[src/rtl/rv32i_encoder.sv]
// rv32i_encoder
//   Packs field-level RV32I operations (R-type ALU, I-type ALU, LOAD, STORE,
//   NOP) into 32-bit instruction words. Each word leaves through a 2-entry
//   output FIFO together with its instruction-memory byte address.
//
// Parameters
//   ADDR_W     byte-address width of out_addr (wraps modulo 2^ADDR_W)
//   BASE_ADDR  byte address of the first word after reset (multiple of 4)
//
// Ports
//   clk, rst_n          clock; asynchronous active-low reset
//   in_valid/in_ready   operation handshake
//   in_fmt              0=R, 1=I-ALU, 2=LOAD, 3=STORE, 4=NOP, 5..7 illegal
//   in_rs1/rs2/rd       register fields
//   in_funct3, in_alt   funct3 and funct7 bit 5 (SUB/SRA/SRAI)
//   in_imm              12-bit immediate
//   out_valid/out_ready FIFO head handshake
//   out_word, out_addr  head instruction word and its byte address
//   err                 sticky flag: an illegal operation was accepted
module rv32i_encoder #(
  parameter int                ADDR_W    = 10,
  parameter logic [ADDR_W-1:0] BASE_ADDR = '0
) (
  input  logic              clk,
  input  logic              rst_n,
  input  logic              in_valid,
  output logic              in_ready,
  input  logic [2:0]        in_fmt,
  input  logic [4:0]        in_rs1,
  input  logic [4:0]        in_rs2,
  input  logic [4:0]        in_rd,
  input  logic [2:0]        in_funct3,
  input  logic              in_alt,
  input  logic [11:0]       in_imm,
  output logic              out_valid,
  input  logic              out_ready,
  output logic [31:0]       out_word,
  output logic [ADDR_W-1:0] out_addr,
  output logic              err
);

  localparam logic [6:0]  OP_R     = 7'b0110011;
  localparam logic [6:0]  OP_IALU  = 7'b0010011;
  localparam logic [6:0]  OP_LOAD  = 7'b0000011;
  localparam logic [6:0]  OP_STORE = 7'b0100011;
  localparam logic [31:0] NOP_WORD = 32'h0000_0013;

  // FIFO state: head_reg drives out_word directly, tail_reg is the second slot.
  logic [1:0]        count_reg;
  logic [31:0]       head_reg;
  logic [31:0]       tail_reg;
  logic [ADDR_W-1:0] addr_reg;
  logic              err_reg;

  logic [31:0] enc_word;
  logic        enc_illegal;
  logic        push;
  logic        pop;

  // ---------------------------------------------------------------------------
  // Field packing. Illegal operations collapse to a NOP word.
  // ---------------------------------------------------------------------------
  always_comb begin
    enc_word    = NOP_WORD;
    enc_illegal = 1'b0;
    case (in_fmt)
      3'd0: begin
        // funct7 bit 5 is only meaningful for ADD/SUB and SRL/SRA
        if (in_alt && (in_funct3 != 3'b000) && (in_funct3 != 3'b101)) begin
          enc_illegal = 1'b1;
        end else begin
          enc_word = {1'b0, in_alt, 5'b00000, in_rs2, in_rs1, in_funct3, in_rd, OP_R};
        end
      end
      3'd1: begin
        // Shift-immediates carry a 5-bit shamt plus the funct7 pattern
        if ((in_funct3 == 3'b001) || (in_funct3 == 3'b101)) begin
          enc_word = {1'b0, in_alt, 5'b00000, in_imm[4:0], in_rs1, in_funct3, in_rd, OP_IALU};
        end else begin
          enc_word = {in_imm, in_rs1, in_funct3, in_rd, OP_IALU};
        end
      end
      3'd2: begin
        case (in_funct3)
          3'b000, 3'b001, 3'b010, 3'b100, 3'b101:
            enc_word = {in_imm, in_rs1, in_funct3, in_rd, OP_LOAD};
          default: enc_illegal = 1'b1;
        endcase
      end
      3'd3: begin
        case (in_funct3)
          3'b000, 3'b001, 3'b010:
            enc_word = {in_imm[11:5], in_rs2, in_rs1, in_funct3, in_imm[4:0], OP_STORE};
          default: enc_illegal = 1'b1;
        endcase
      end
      3'd4:    enc_word    = NOP_WORD;
      default: enc_illegal = 1'b1;
    endcase
  end

  // A full FIFO refuses input even when a pop happens in the same cycle.
  assign in_ready  = rst_n & (count_reg != 2'd2);
  assign out_valid = (count_reg != 2'd0);
  assign push      = in_valid & in_ready;
  assign pop       = out_valid & out_ready;

  assign out_word  = head_reg;
  assign out_addr  = addr_reg;
  assign err       = err_reg;

  always_ff @(posedge clk or negedge rst_n) begin
    if (!rst_n) begin
      count_reg <= 2'd0;
      head_reg  <= 32'd0;
      tail_reg  <= 32'd0;
      addr_reg  <= BASE_ADDR;
      err_reg   <= 1'b0;
    end else begin
      if (push && enc_illegal) begin
        err_reg <= 1'b1;
      end
      if (pop) begin
        addr_reg <= addr_reg + ADDR_W'(4);
      end
      case (count_reg)
        2'd0: begin
          if (push) begin
            head_reg  <= enc_word;
            count_reg <= 2'd1;
          end
        end
        2'd1: begin
          if (push && pop) begin
            // Head leaves and the new word replaces it directly
            head_reg <= enc_word;
          end else if (push) begin
            tail_reg  <= enc_word;
            count_reg <= 2'd2;
          end else if (pop) begin
            // head_reg keeps its value so out_word holds while empty
            count_reg <= 2'd0;
          end
        end
        default: begin
          if (pop) begin
            head_reg  <= tail_reg;
            count_reg <= 2'd1;
          end
        end
      endcase
    end
  end

endmodule

[config.mk]
export PLATFORM = ihp-sg13g2
export DESIGN_NAME = rv32i_encoder
export DESIGN_NICKNAME = d
export VERILOG_FILES = /design/src/rtl/rv32i_encoder.sv
export SDC_FILE = /design/constraint.sdc
export NUM_CORES = 1
export LEC_CHECK = 0
export BUFFER_PORTS_ARGS = -buffer_cell sg13g2_buf_2
export CAP_MARGIN = 20
export CORE_UTILIZATION = 35
export DETAILED_ROUTE_END_ITERATION = 10
export HOLD_SLACK_MARGIN = 0.1
export SLEW_MARGIN = 5
export SYNTH_ARGS = -nofsm -noshare
export SYNTH_HDL_FRONTEND = slang
export SYNTH_SLANG_ARGS = --single-unit
[constraint.sdc]
create_clock -name clk -period 1.11 [get_ports clk]
set_clock_uncertainty 0.05 [all_clocks]
set_input_delay 0.1665 -clock clk [delete_from_list [all_inputs] [get_ports clk]]
set_output_delay 0.1665 -clock clk [all_outputs]
set_load 0.005 [all_outputs]
==> results by group, run 1 <==
Timing
  • Worst Tran Pin Value: 0.239 ns
  • Slew HR: 90.5%
  • Max-slew violations: 0
  • Setup ws final: -0.0152 ns
  • Crit share post-route: 101%
  • Final setup fails: 1
  • FMAX: 0.889 GHz
  • Final min period: 1.13 ns
  • Max-fanout violation count: 1
  • Fin. Hold Viols: 0
  • RSZ-0062 raised after global routing: yes

Finish
  • Most common cell after layout, fill and taps aside: buf_2
  • Ratio of cells with drive above 1 in the final layout: 26.4%
  • Util after Layout: 50.2%
  • Final std cell area, no fill: 9520 sq um
  • Most frequent cells in the layout: buf_2 (100), dfrbpq_1 (65), buf_1 (60), nand2_1 (48), o21ai_1 (48)
  • Area grow syn2layout: 39.4%
  • Diode count: 0
  • Total Nets Final: 656
  • Layout filler cell count: 1096

Routing
  • Wl on Metal2: 8610 um
  • DRC errors left: 0
  • Via count: 3745
  • DRT Pass-1 Iters: 4
  • Drt initial violations: 196
  • WL Metal3: 7150 um
  • Antenna Nets Post-Route: 0
  • Per-cell routed wire length: 26.0 um
  • Via density: 5.95
  • Routed WL: 16400 um
  • WL Metal4: 619 um

GRT
  • Aggregate global routing overflow: 0
  • Largest net degree at the start of global routing: 17
  • Vias in the first global route: 3850
  • GRT Total Usage: 7.36%
  • Initial antenna violation count: 0
  • First-pass GRT wire length: 25500 um

Synthesis
  • Synthesized flop and latch total: 67
  • Post-Synthesis Cells: 430
  • Cell Area, Synth: 6830 sq um
  • Synth Flop Type: dfrbpq_1
  • Synth Warn #: 1
  • Distinct cell type count of the synthesized netlist: 34
  • Post-synthesis sequential area ratio: 48.1%
  • Mapped Avg Cell Area: 15.9 sq um

Hold path
  • Hold path endpoint: tail_reg[23]$_DFFE_PN0P_
  • Worst min path class: input pin to flip-flop
  • Min-delay src: in_rs2[3]
  • Hold path depth: 5

Critical path
  • Worst reg2reg path depth: 5
  • Reg2reg start: count_reg[1]$_DFFE_PN0P_
  • Critical Path Fanout Max: 7
  • Crit. Startpoint: count_reg[1]$_DFFE_PN0P_
  • Critical setup path kind: flip-flop to flip-flop
  • Critical path endpoint category: flip-flop
  • Worst EP required: 1.20 ns
  • R2R Path End: out_word[30]$_DFFE_PN0P_
  • Crit path launch type: flip-flop
  • Critical path arrival: 1.21 ns
  • R2R setup slack: -0.02 ns

Floorplan
  • Die X: 175 um
  • Die ar.: 30500 sq um
  • Die height: 175 um
  • Tap Cells: 0
  • IO Count: 83
  • Core area: 18900 sq um
  • Initial core utilization: 36.0%
  • # rows: 36

Clocking
  • Worst-Skew Late Latency: 0.30 ns
  • Num CTS Buffers: 17
  • Clock Path Buffers: 2
  • Clk sinks: 67
  • CTS clk-pin slew, worst paths: 0.03 ns
  • H-Tree Depth: 4
  • Clock tree root buffer cell: buf_8
  • TritonCTS clock tree: done

Power and ir drop
  • Peak VDD IR: 8.80 mV
  • Pleak: 661 nW
  • Pwr dens: 919 nW/um^2

Placement
  • Pre-CTS setup slack: -0.0983 ns
  • Port Buffer Count: 77
  • Placed Area: 8090 sq um
  • Post-DP HPWL: 12600 um
  • Placer congestion estimate: 0.496

Job
  • Max cap viols: 0

Run status
  • Failing checks: fanout limit, setup timing
  • Status: complete, but fails checks
-- cells in the mapped netlist, drive strengths merged, types with 6 or more instances --
| library cell | n | area, sq um |
|---|---|---|
| a21oi | 26 | 252 |
| nand4 | 26 | 283 |
| nand3 | 17 | 154 |
| xnor2 | 6 | 87.1 |
| a221oi | 12 | 174 |
| dfrbpq | 67 | 3280 |
| nor3 | 14 | 127 |
| buf | 43 | 454 |
| nand2b | 7 | 63.5 |
| nand2 | 48 | 348 |
| inv | 28 | 154 |
| o21ai | 48 | 435 |
| and2 | 12 | 109 |
| mux2 | 7 | 127 |
| and3 | 10 | 127 |
| a22oi | 13 | 141 |
| nor2b | 13 | 125 |
| nor2 | 11 | 83.5 |
| a21o | 9 | 116 |
-- stage by stage --
stage / power (W) / setup TNS, ns / hold WS [ns] / instances
5_1_grt: 0.00910 / -0.878 / 0.128 / 629
2_1_floorplan: 0.00489 / 0 / 0.211 / 434
3_3_place_gp: 0.00548 / -0.983 / 0.219 / 570
6_report: 0.00874 / -0.0152 / 0.125 / 629
3_5_place_dp: 0.00553 / -1.64 / 0.225 / 570
4_1_cts: 0.00875 / -0.0229 / 0.113 / 628
-- critical path, stage by stage (launching register included) --
cell      delay [ns]
dfrbpq_2        0.20
buf_8           0.08
or2_1           0.14
a21o_2          0.23
buf_8           0.12
a221oi_1        0.15
-- power breakdown --
group	internal, W	switching [W]
clock network	0.00219	0.000909
logic	0.000723	0.000646
registers	0.00405	0.000221
total	0.00697	0.00178
-- cell type report --
type	count	area, sq um	area share (%)
Multi-Input combinational cell	291	2980	31.3
Inverter	28	154	1.62
Timing Repair Buffer	208	2240	23.6
Clock buffer	17	749	7.87
Tie cell	5	36.3	0.381
Sequential cell	67	3290	34.5
Clock inverter	13	70.8	0.744
-- per-layer routing --
layer	global-route usage, %	vias to the layer above	share of wire, %
Metal3	11.4	90	44
Metal2	18.6	1712	53
Metal4	0.237	0	3.8
Metal5	0	-	0
Metal1	-	1943	-
-- logic make-up after synthesis --
kind of cell	count (synthesis)	share of synthesized area, %
other	1	0.106
xor gates and xnor gates	10	2.13
muxes	7	1.86
buffers and inverters	71	8.90
DFF	67	48.1
and+or+nand+nor	166	22.5
AOI/OAI and AO/OA	108	16.4
-- how the worst max path moves through the flow --
stage	to	slack (ns)	depth (start not counted)
after global routing	out_word[10]$_DFFE_PN0P_	-0.08	7
after CTS	out_valid	-0.01	4
after global placement	out_word[22]$_DFFE_PN0P_	-0.09	7
after floorplan	out_word[15]$_DFFE_PN0P_	0.07	7
final	out_word[30]$_DFFE_PN0P_	-0.02	5
after detailed placement	out_word[24]$_DFFE_PN0P_	-0.1	7
-- timing repair --
item / in CTS / in global routing
gates resized for setup: 8 / 25
gates cloned: 0 / 0
setup endpoints to repair: 20 / 43
setup buffers: 5 / 2
hold endpoints to repair: 40 / 0
pin swaps: 7 / 20
hold buffers: 23 / 0
No activity file was read; power rests on OpenSTA's default activity.
==> inputs of run 2 (changes only) <==
ABC_AREA = 1   (was default)
==> results by group, run 2 <==
Run status
  • Status: complete, but fails checks
  • Failing checks: fanout limit, setup timing

Timing
  • Final setup fails: 31 (+30)
  • Setup ws final: -0.0570 ns (-0.0418 ns)
  • Worst Tran Pin Value: 0.269 ns (+0.0308 ns)
  • Slew HR: 89.3% (-1.2 points)
  • Max-fanout violation count: 1 (unchanged)
  • Crit share post-route: 105% (+3.8 points)
  • FMAX: 0.857 GHz (-3.6%)
  • Setup_tns: -0.669 ns (-0.654 ns)
  • Final min period: 1.17 ns (+0.0418 ns)
  • Fin. Hold Viols: 0 (unchanged)
  • RSZ-0062 raised after global routing: yes
  • Max-slew violations: 0 (unchanged)

Critical path
  • R2R Path End: tail_reg[5]$_DFFE_PN0P_
  • Worst setup path endpoint: tail_reg[5]$_DFFE_PN0P_
  • Worst reg2reg path depth: 8 (+3)
  • Reg2reg start: count_reg[0]$_DFFE_PN0P_
  • Critical path endpoint category: flip-flop
  • Critical path arrival: 1.34 ns (+0.13 ns)
  • R2R setup slack: -0.06 ns (-0.04 ns)
  • Critical setup path kind: flip-flop to flip-flop
  • Critical Path Fanout Max: 4 (-3)
  • Crit. Startpoint: count_reg[0]$_DFFE_PN0P_
  • Crit path launch type: flip-flop
  • Worst EP required: 1.28 ns (+0.08 ns)

Synthesis
  • Commonest cells in the netlist: nand2_1 (132), dfrbpq_1 (67), inv_1 (42)
  • Top-area cell type share of the netlist area: 52.4% (+4.3 points)
  • Cell Area, Synth: 6270 sq um (-8.2%)
  • Distinct cell type count of the synthesized netlist: 26 (-24%)
  • Synth Warn #: 1 (unchanged)
  • Synth top area cells: dfrbpq_1 (52%), nand2_1 (15%), a21oi_1 (4.9%), inv_1 (3.6%), o21ai_1 (3.0%)
  • Post-Synthesis Cells: 417 (-3.0%)
  • Mapped Avg Cell Area: 15.0 sq um (-5.4%)
  • Area leader, netlist: dfrbpq_1
  • Synth Flop Type: dfrbpq_1
  • Post-synthesis sequential area ratio: 52.4% (+4.3 points)
  • Most frequent cell after synthesis: nand2_1
  • Synthesized flop and latch total: 67 (unchanged)

Floorplan
  • Core area: 17700 sq um (-6.8%)
  • IO Count: 83 (unchanged)
  • Tap Cells: 0 (unchanged)
  • Die X: 169 um (-3.4%)
  • Die ar.: 28500 sq um (-6.6%)
  • Die height: 169 um (-3.4%)
  • # rows: 35 (-2.8%)
  • Initial core utilization: 35.5% (-0.55 points)

Routing
  • Wl on Metal2: 8070 um (-6.3%)
  • DRC errors left: 0 (unchanged)
  • WL Metal4: 167 um (-73%)
  • WL Metal3: 6240 um (-13%)
  • DRT Pass-1 Iters: 4 (unchanged)
  • Routed WL: 14500 um (-12%)
  • Per-cell routed wire length: 23.1 um (-11%)
  • Drt initial violations: 179 (-8.7%)
  • Antenna Nets Post-Route: 0 (unchanged)
  • Via count: 3318 (-11%)
  • Via density: 5.28 (-11%)

GRT
  • Aggregate global routing overflow: 0 (unchanged)
  • Largest net degree at the start of global routing: 17 (unchanged)
  • Vias in the first global route: 3443 (-11%)
  • Initial antenna violation count: 0 (unchanged)
  • First-pass GRT wire length: 22100 um (-13%)
  • GRT Total Usage: 6.85% (-0.51 points)

Job
  • Max cap viols: 0 (unchanged)

Power and ir drop
  • Pleak: 609 nW (-8.0%)
  • Peak VDD IR: 12.1 mV (+38%)
  • Pwr dens: 879 nW/um^2 (-4.3%)

Finish
  • Area grow syn2layout: 45.8%
  • Ratio of cells with drive above 1 in the final layout: 33.4% (+7.0 points)
  • Most common cell after layout, fill and taps aside: nand2_1
  • Final std cell area, no fill: 9140 sq um (-4.0%)
  • Most frequent cells in the layout: nand2_1 (103), buf_2 (89), dfrbpq_1 (66), buf_1 (59), inv_1 (53)
  • Total Nets Final: 655 (-0.15%)
  • Layout filler cell count: 994 (-9.3%)
  • Diode count: 0 (unchanged)

Clocking
  • H-Tree Depth: 4 (unchanged)
  • Worst-Skew Late Latency: 0.34 ns (+0.04 ns)
  • Clock Path Buffers: 2 (unchanged)
  • CTS clk-pin slew, worst paths: 0.03 ns (about the same)
  • Clk sinks: 67 (unchanged)
  • Clock tree root buffer cell: buf_4
  • Num CTS Buffers: 17 (unchanged)
  • TritonCTS clock tree: done

Placement
  • Post-DP HPWL: 10700 um (-15%)
  • Placer congestion estimate: 0.548 (+10%)
  • Port Buffer Count: 77 (unchanged)
  • Placed Area: 7450 sq um (-7.9%)

Hold path
  • Worst min path class: input pin to flip-flop
==> run 2: changes by cell type in the layout (fill, tap and decap cells not counted), moves of 8 or more <==
cell | before | now
buf_16 | 16 | 8
o21ai_1 | 48 | 21
nand2_1 | 48 | 103
a21oi_2 | 8 | 25
inv_1 | 40 | 53
a221oi_1 | 12 | 0
buf_2 | 100 | 89
and2_1 | 12 | 0
nor3_1 | 13 | 3
nand2_2 | 0 | 45
and3_1 | 9 | 0
dlygate4sd3_1 | 23 | 32
nand4_1 | 26 | 1
==> run 2: per-layer routing <==
metal | track usage, % | share of wire, %
Metal4 | 0 | 1.2
Metal5 | 0 | 0.11
Metal2 | 17.3 | 56
Metal3 | 10.8 | 43
==> run 2: metrics by stage <==
step	std cells	hold slack, ns	power, W	setup slack [ns]	utilization, %
final	628	0.163	0.00803	-0.0570	51.7
after global routing	628	0.143	0.00841	-0.139	51.7
after CTS	625	0.130	0.00785	-0.0433	49.0
after detailed placement	554	0.223	0.00585	-0.129	42.2
after global placement	554	0.221	0.00579	-0.119	42.2
after floorplan	421	0.190	0.00516	0.113	-
==> run 2: worst min path at each step <==
stage | startpoint | slack, ns | cells after the start | endpoint
finish | in_valid | 0.16 | 5 | count_reg[0]$_DFFE_PN0P_
global route | in_valid | 0.14 | 5 | count_reg[0]$_DFFE_PN0P_
floorplan | out_ready | 0.19 | 1 | count_reg[1]$_DFFE_PN0P_
CTS | in_valid | 0.13 | 6 | err$_DFFE_PN0P_
detailed placement | out_addr[9]$_DFFE_PN0P_ | 0.22 | 1 | out_addr[9]$_DFFE_PN0P_
global placement | out_addr[9]$_DFFE_PN0P_ | 0.22 | 1 | out_addr[9]$_DFFE_PN0P_
==> run 2: report_power, final <==
part | switching (W) | total [W] | internal, W
registers | 0.000250 | 0.00450 | 0.00425
clock network | 0.000735 | 0.00186 | 0.00112
logic | 0.000788 | 0.00168 | 0.000889
total | 0.00177 | 0.00803 | 0.00626
==> run 2: area by class of cell <==
| type | instances | area [sq um] | share of cell area (%) |
|---|---|---|---|
| inverters | 47 | 276 | 3.02 |
| repair buffers | 200 | 2390 | 26.1 |
| clock inverters | 13 | 70.8 | 0.775 |
| flip-flops and latches | 67 | 3280 | 35.9 |
| clock buffers | 17 | 392 | 4.29 |
| tie cells | 5 | 36.3 | 0.397 |
| multi-input cells | 279 | 2690 | 29.5 |
==> run 2: worst max-delay path, stage by stage, from the launching register on <==
cell and delay, ns:
dfrbpq_1 0.19, inv_2 0.04, a21oi_2 0.08, nand2_2 0.09
buf_1 0.09, nor3_2 0.11, buf_2 0.15, buf_1 0.09
mux2_1 0.16
==> run 2: cell families after synthesis <==
logic type / synth area share (%)
and+or+nand+nor: 25.2
buffers and inverters: 8.34
DFF: 52.4
AOI/OAI and AO/OA: 10.0
xor gates and xnor gates: 1.85
muxes: 2.03
other: 0.116
==> run 2: repair_timing <==
| item | in CTS | in global routing |
|---|---|---|
| hold buffers | 32 | 0 |
| pin swaps | 5 | 32 |
| setup endpoints to repair | 31 | 60 |
| setup buffers | 10 | 4 |
| resized for setup | 25 | 67 |
| endpoints found under the hold margin | 52 | 0 |
==> inputs of run 3 (changes only) <==
PLACE_DENSITY = 0.55   (was default)
==> results by group, run 3 (same netlist as run 2, synthesis figures left out) <==
Floorplan
  • IO Count: 83 (unchanged)
  • Core area: 17700 sq um (unchanged)
  • Die height: 169 um (unchanged)
  • Die X: 169 um (unchanged)
  • Initial core utilization: 35.5% (unchanged)
  • Die ar.: 28500 sq um (unchanged)
  • Tap Cells: 0 (unchanged)
  • # rows: 35 (unchanged)

Routing
  • DRT Pass-1 Iters: 4 (unchanged)
  • Via density: 5.19 (-1.7%)
  • DRC errors left: 0 (unchanged)
  • Drt initial violations: 102 (-43%)
  • Wl on Metal2: 7330 um (-9.2%)
  • Antenna Nets Post-Route: 0 (unchanged)
  • Highest routed layer: Metal4
  • WL Metal3: 6220 um (-0.32%)
  • WL Metal4: 133 um (-20%)
  • Routed WL: 13700 um (-5.6%)
  • Per-cell routed wire length: 21.8 um (-5.4%)
  • Via count: 3257 (-1.8%)

GRT
  • Initial antenna violation count: 0 (unchanged)
  • First-pass GRT wire length: 21900 um (-0.88%)
  • Aggregate global routing overflow: 0 (unchanged)
  • GRT Total Usage: 6.75% (-0.10 points)
  • Largest net degree at the start of global routing: 17 (unchanged)
  • Vias in the first global route: 3491 (+1.4%)

Critical path
  • R2R Path End: out_word[8]$_DFFE_PN0P_
  • Crit path launch type: flip-flop
  • Reg2reg start: count_reg[0]$_DFFE_PN0P_
  • Critical Path Fanout Max: 6 (+2)
  • Critical setup path kind: flip-flop to flip-flop
  • Critical path arrival: 1.30 ns (-0.04 ns)
  • Critical path endpoint category: flip-flop
  • Worst reg2reg path depth: 10 (+2)
  • Crit. Startpoint: count_reg[0]$_DFFE_PN0P_
  • R2R setup slack: -0.03 ns (+0.03 ns)
  • Worst EP required: 1.28 ns (about the same)
  • Worst setup path endpoint: out_word[8]$_DFFE_PN0P_

Run status
  • Status: complete, but fails checks
  • Failing checks: fanout limit, setup timing

Finish
  • Most common cell after layout, fill and taps aside: nand2_1
  • Storage element area: 3280 sq um (unchanged)
  • Util after Layout: 50.6% (-1.2 points)
  • Total Nets Final: 654 (-0.15%)
  • Ratio of cells with drive above 1 in the final layout: 29.0% (-4.4 points)
  • Area grow syn2layout: 42.5%
  • Diode count: 0 (unchanged)
  • Most frequent cells in the layout: nand2_1 (115), buf_2 (88), dfrbpq_1 (66), buf_1 (58), inv_1 (53)
  • Layout filler cell count: 1045 (+5.1%)
  • Area of the multi-input gates: 2560 sq um (-4.7%)
  • Finished Layout Cells: 627 (-0.16%)

Power and ir drop
  • Peak VDD IR: 8.63 mV (-29%)
  • Pleak: 609 nW (about the same)
  • Pwr dens: 874 nW/um^2 (-0.64%)

Timing
  • Crit share post-route: 102% (-2.8 points)
  • Final setup fails: 28 (-9.7%)
  • Slew HR: 90.2% (+0.92 points)
  • Worst Tran Pin Value: 0.246 ns (-0.0230 ns)
  • Max-slew violations: 0 (unchanged)
  • Max-fanout violation count: 1 (unchanged)
  • RSZ-0062 raised after global routing: yes
  • FMAX: 0.880 GHz (+2.7%)
  • Setup ws final: -0.0264 ns (+0.0306 ns)
  • Setup_tns: -0.366 ns (+0.303 ns)
  • Hold slack: 0.124 ns (-0.0388 ns)
  • Fin. Hold Viols: 0 (unchanged)
  • Final min period: 1.14 ns (-0.0306 ns)

Clocking
  • TritonCTS clock tree: done
  • CTS clk-pin slew, worst paths: 0.03 ns (about the same)
  • H-Tree Depth: 4 (unchanged)
  • Clk sinks: 67 (unchanged)
  • Clock Path Buffers: 2 (unchanged)
  • Worst-Skew Late Latency: 0.33 ns (about the same)
  • Num CTS Buffers: 17 (unchanged)
  • Clock tree root buffer cell: buf_4

Hold path
  • Worst min path class: input pin to async pin

Job
  • Max cap viols: 0 (unchanged)

Placement
  • Port Buffer Count: 77 (unchanged)
  • Placer congestion estimate: 0.511 (-6.8%)
  • Cell count after placement: 547 (-1.3%)
  • Pre-CTS setup slack: -0.147 ns (-0.0181 ns)
  • Post-DP HPWL: 10300 um (-3.1%)
[run 3: where the power goes]
part           switching [W]  internal [W]
Clock               0.000714       0.00112
Combinational       0.000709      0.000777
Sequential          0.000233       0.00425
Total                0.00166       0.00614
[run 3: metrics by stage]
stage	total power (W)	cell area, sq um
floorplan	0.00516	6300
global placement	0.00579	7430
detailed placement	0.00582	7430
CTS	0.00779	8570
global route	0.00820	8930
finish	0.00780	8930
[run 3: critical path, stage by stage (launching register included)]
cell and delay, ns:
dfrbpq_1 0.19, inv_2 0.04, a21oi_2 0.08, nand2_2 0.10
inv_2 0.04, o21ai_1 0.11, buf_2 0.14, buf_8 0.09
a21oi_1 0.08, nand2_1 0.06, nand2_1 0.04
[run 3: worst min path at each step]
stage | from | to | slack [ns]
6_report | rst_n | tail_reg[19]$_DFFE_PN0P_ | 0.12
3_3_place_gp | out_addr[9]$_DFFE_PN0P_ | out_addr[9]$_DFFE_PN0P_ | 0.22
2_1_floorplan | out_ready | count_reg[1]$_DFFE_PN0P_ | 0.19
4_1_cts | rst_n | tail_reg[19]$_DFFE_PN0P_ | 0.12
3_5_place_dp | out_addr[9]$_DFFE_PN0P_ | out_addr[9]$_DFFE_PN0P_ | 0.22
5_1_grt | rst_n | tail_reg[19]$_DFFE_PN0P_ | 0.13
[run 3: layout make-up]
class	instances	share of cell area, %
clock buffers	17	4.39
flip-flops and latches	67	36.8
repair buffers	199	25.9
clock inverters	13	0.792
multi-input cells	279	28.7
inverters	47	3.05
tie cells	5	0.406
[run 3: metal layers]
| metal | track usage, % | vias to the layer above |
|---|---|---|
| Metal5 | 0 | - |
| Metal4 | 0 | 0 |
| Metal1 | - | 1772 |
| Metal3 | 10.9 | 27 |
| Metal2 | 16.7 | 1458 |
[run 3: what timing repair did]
action                                  4_1_cts  5_1_grt
setup buffers                                14       11
hold buffers                                 33        0
cloned                                        0        0
resized for setup                            13       44
pin swaps                                    14       10
endpoints found under the setup margin       41       61
hold endpoints to repair                     52        0
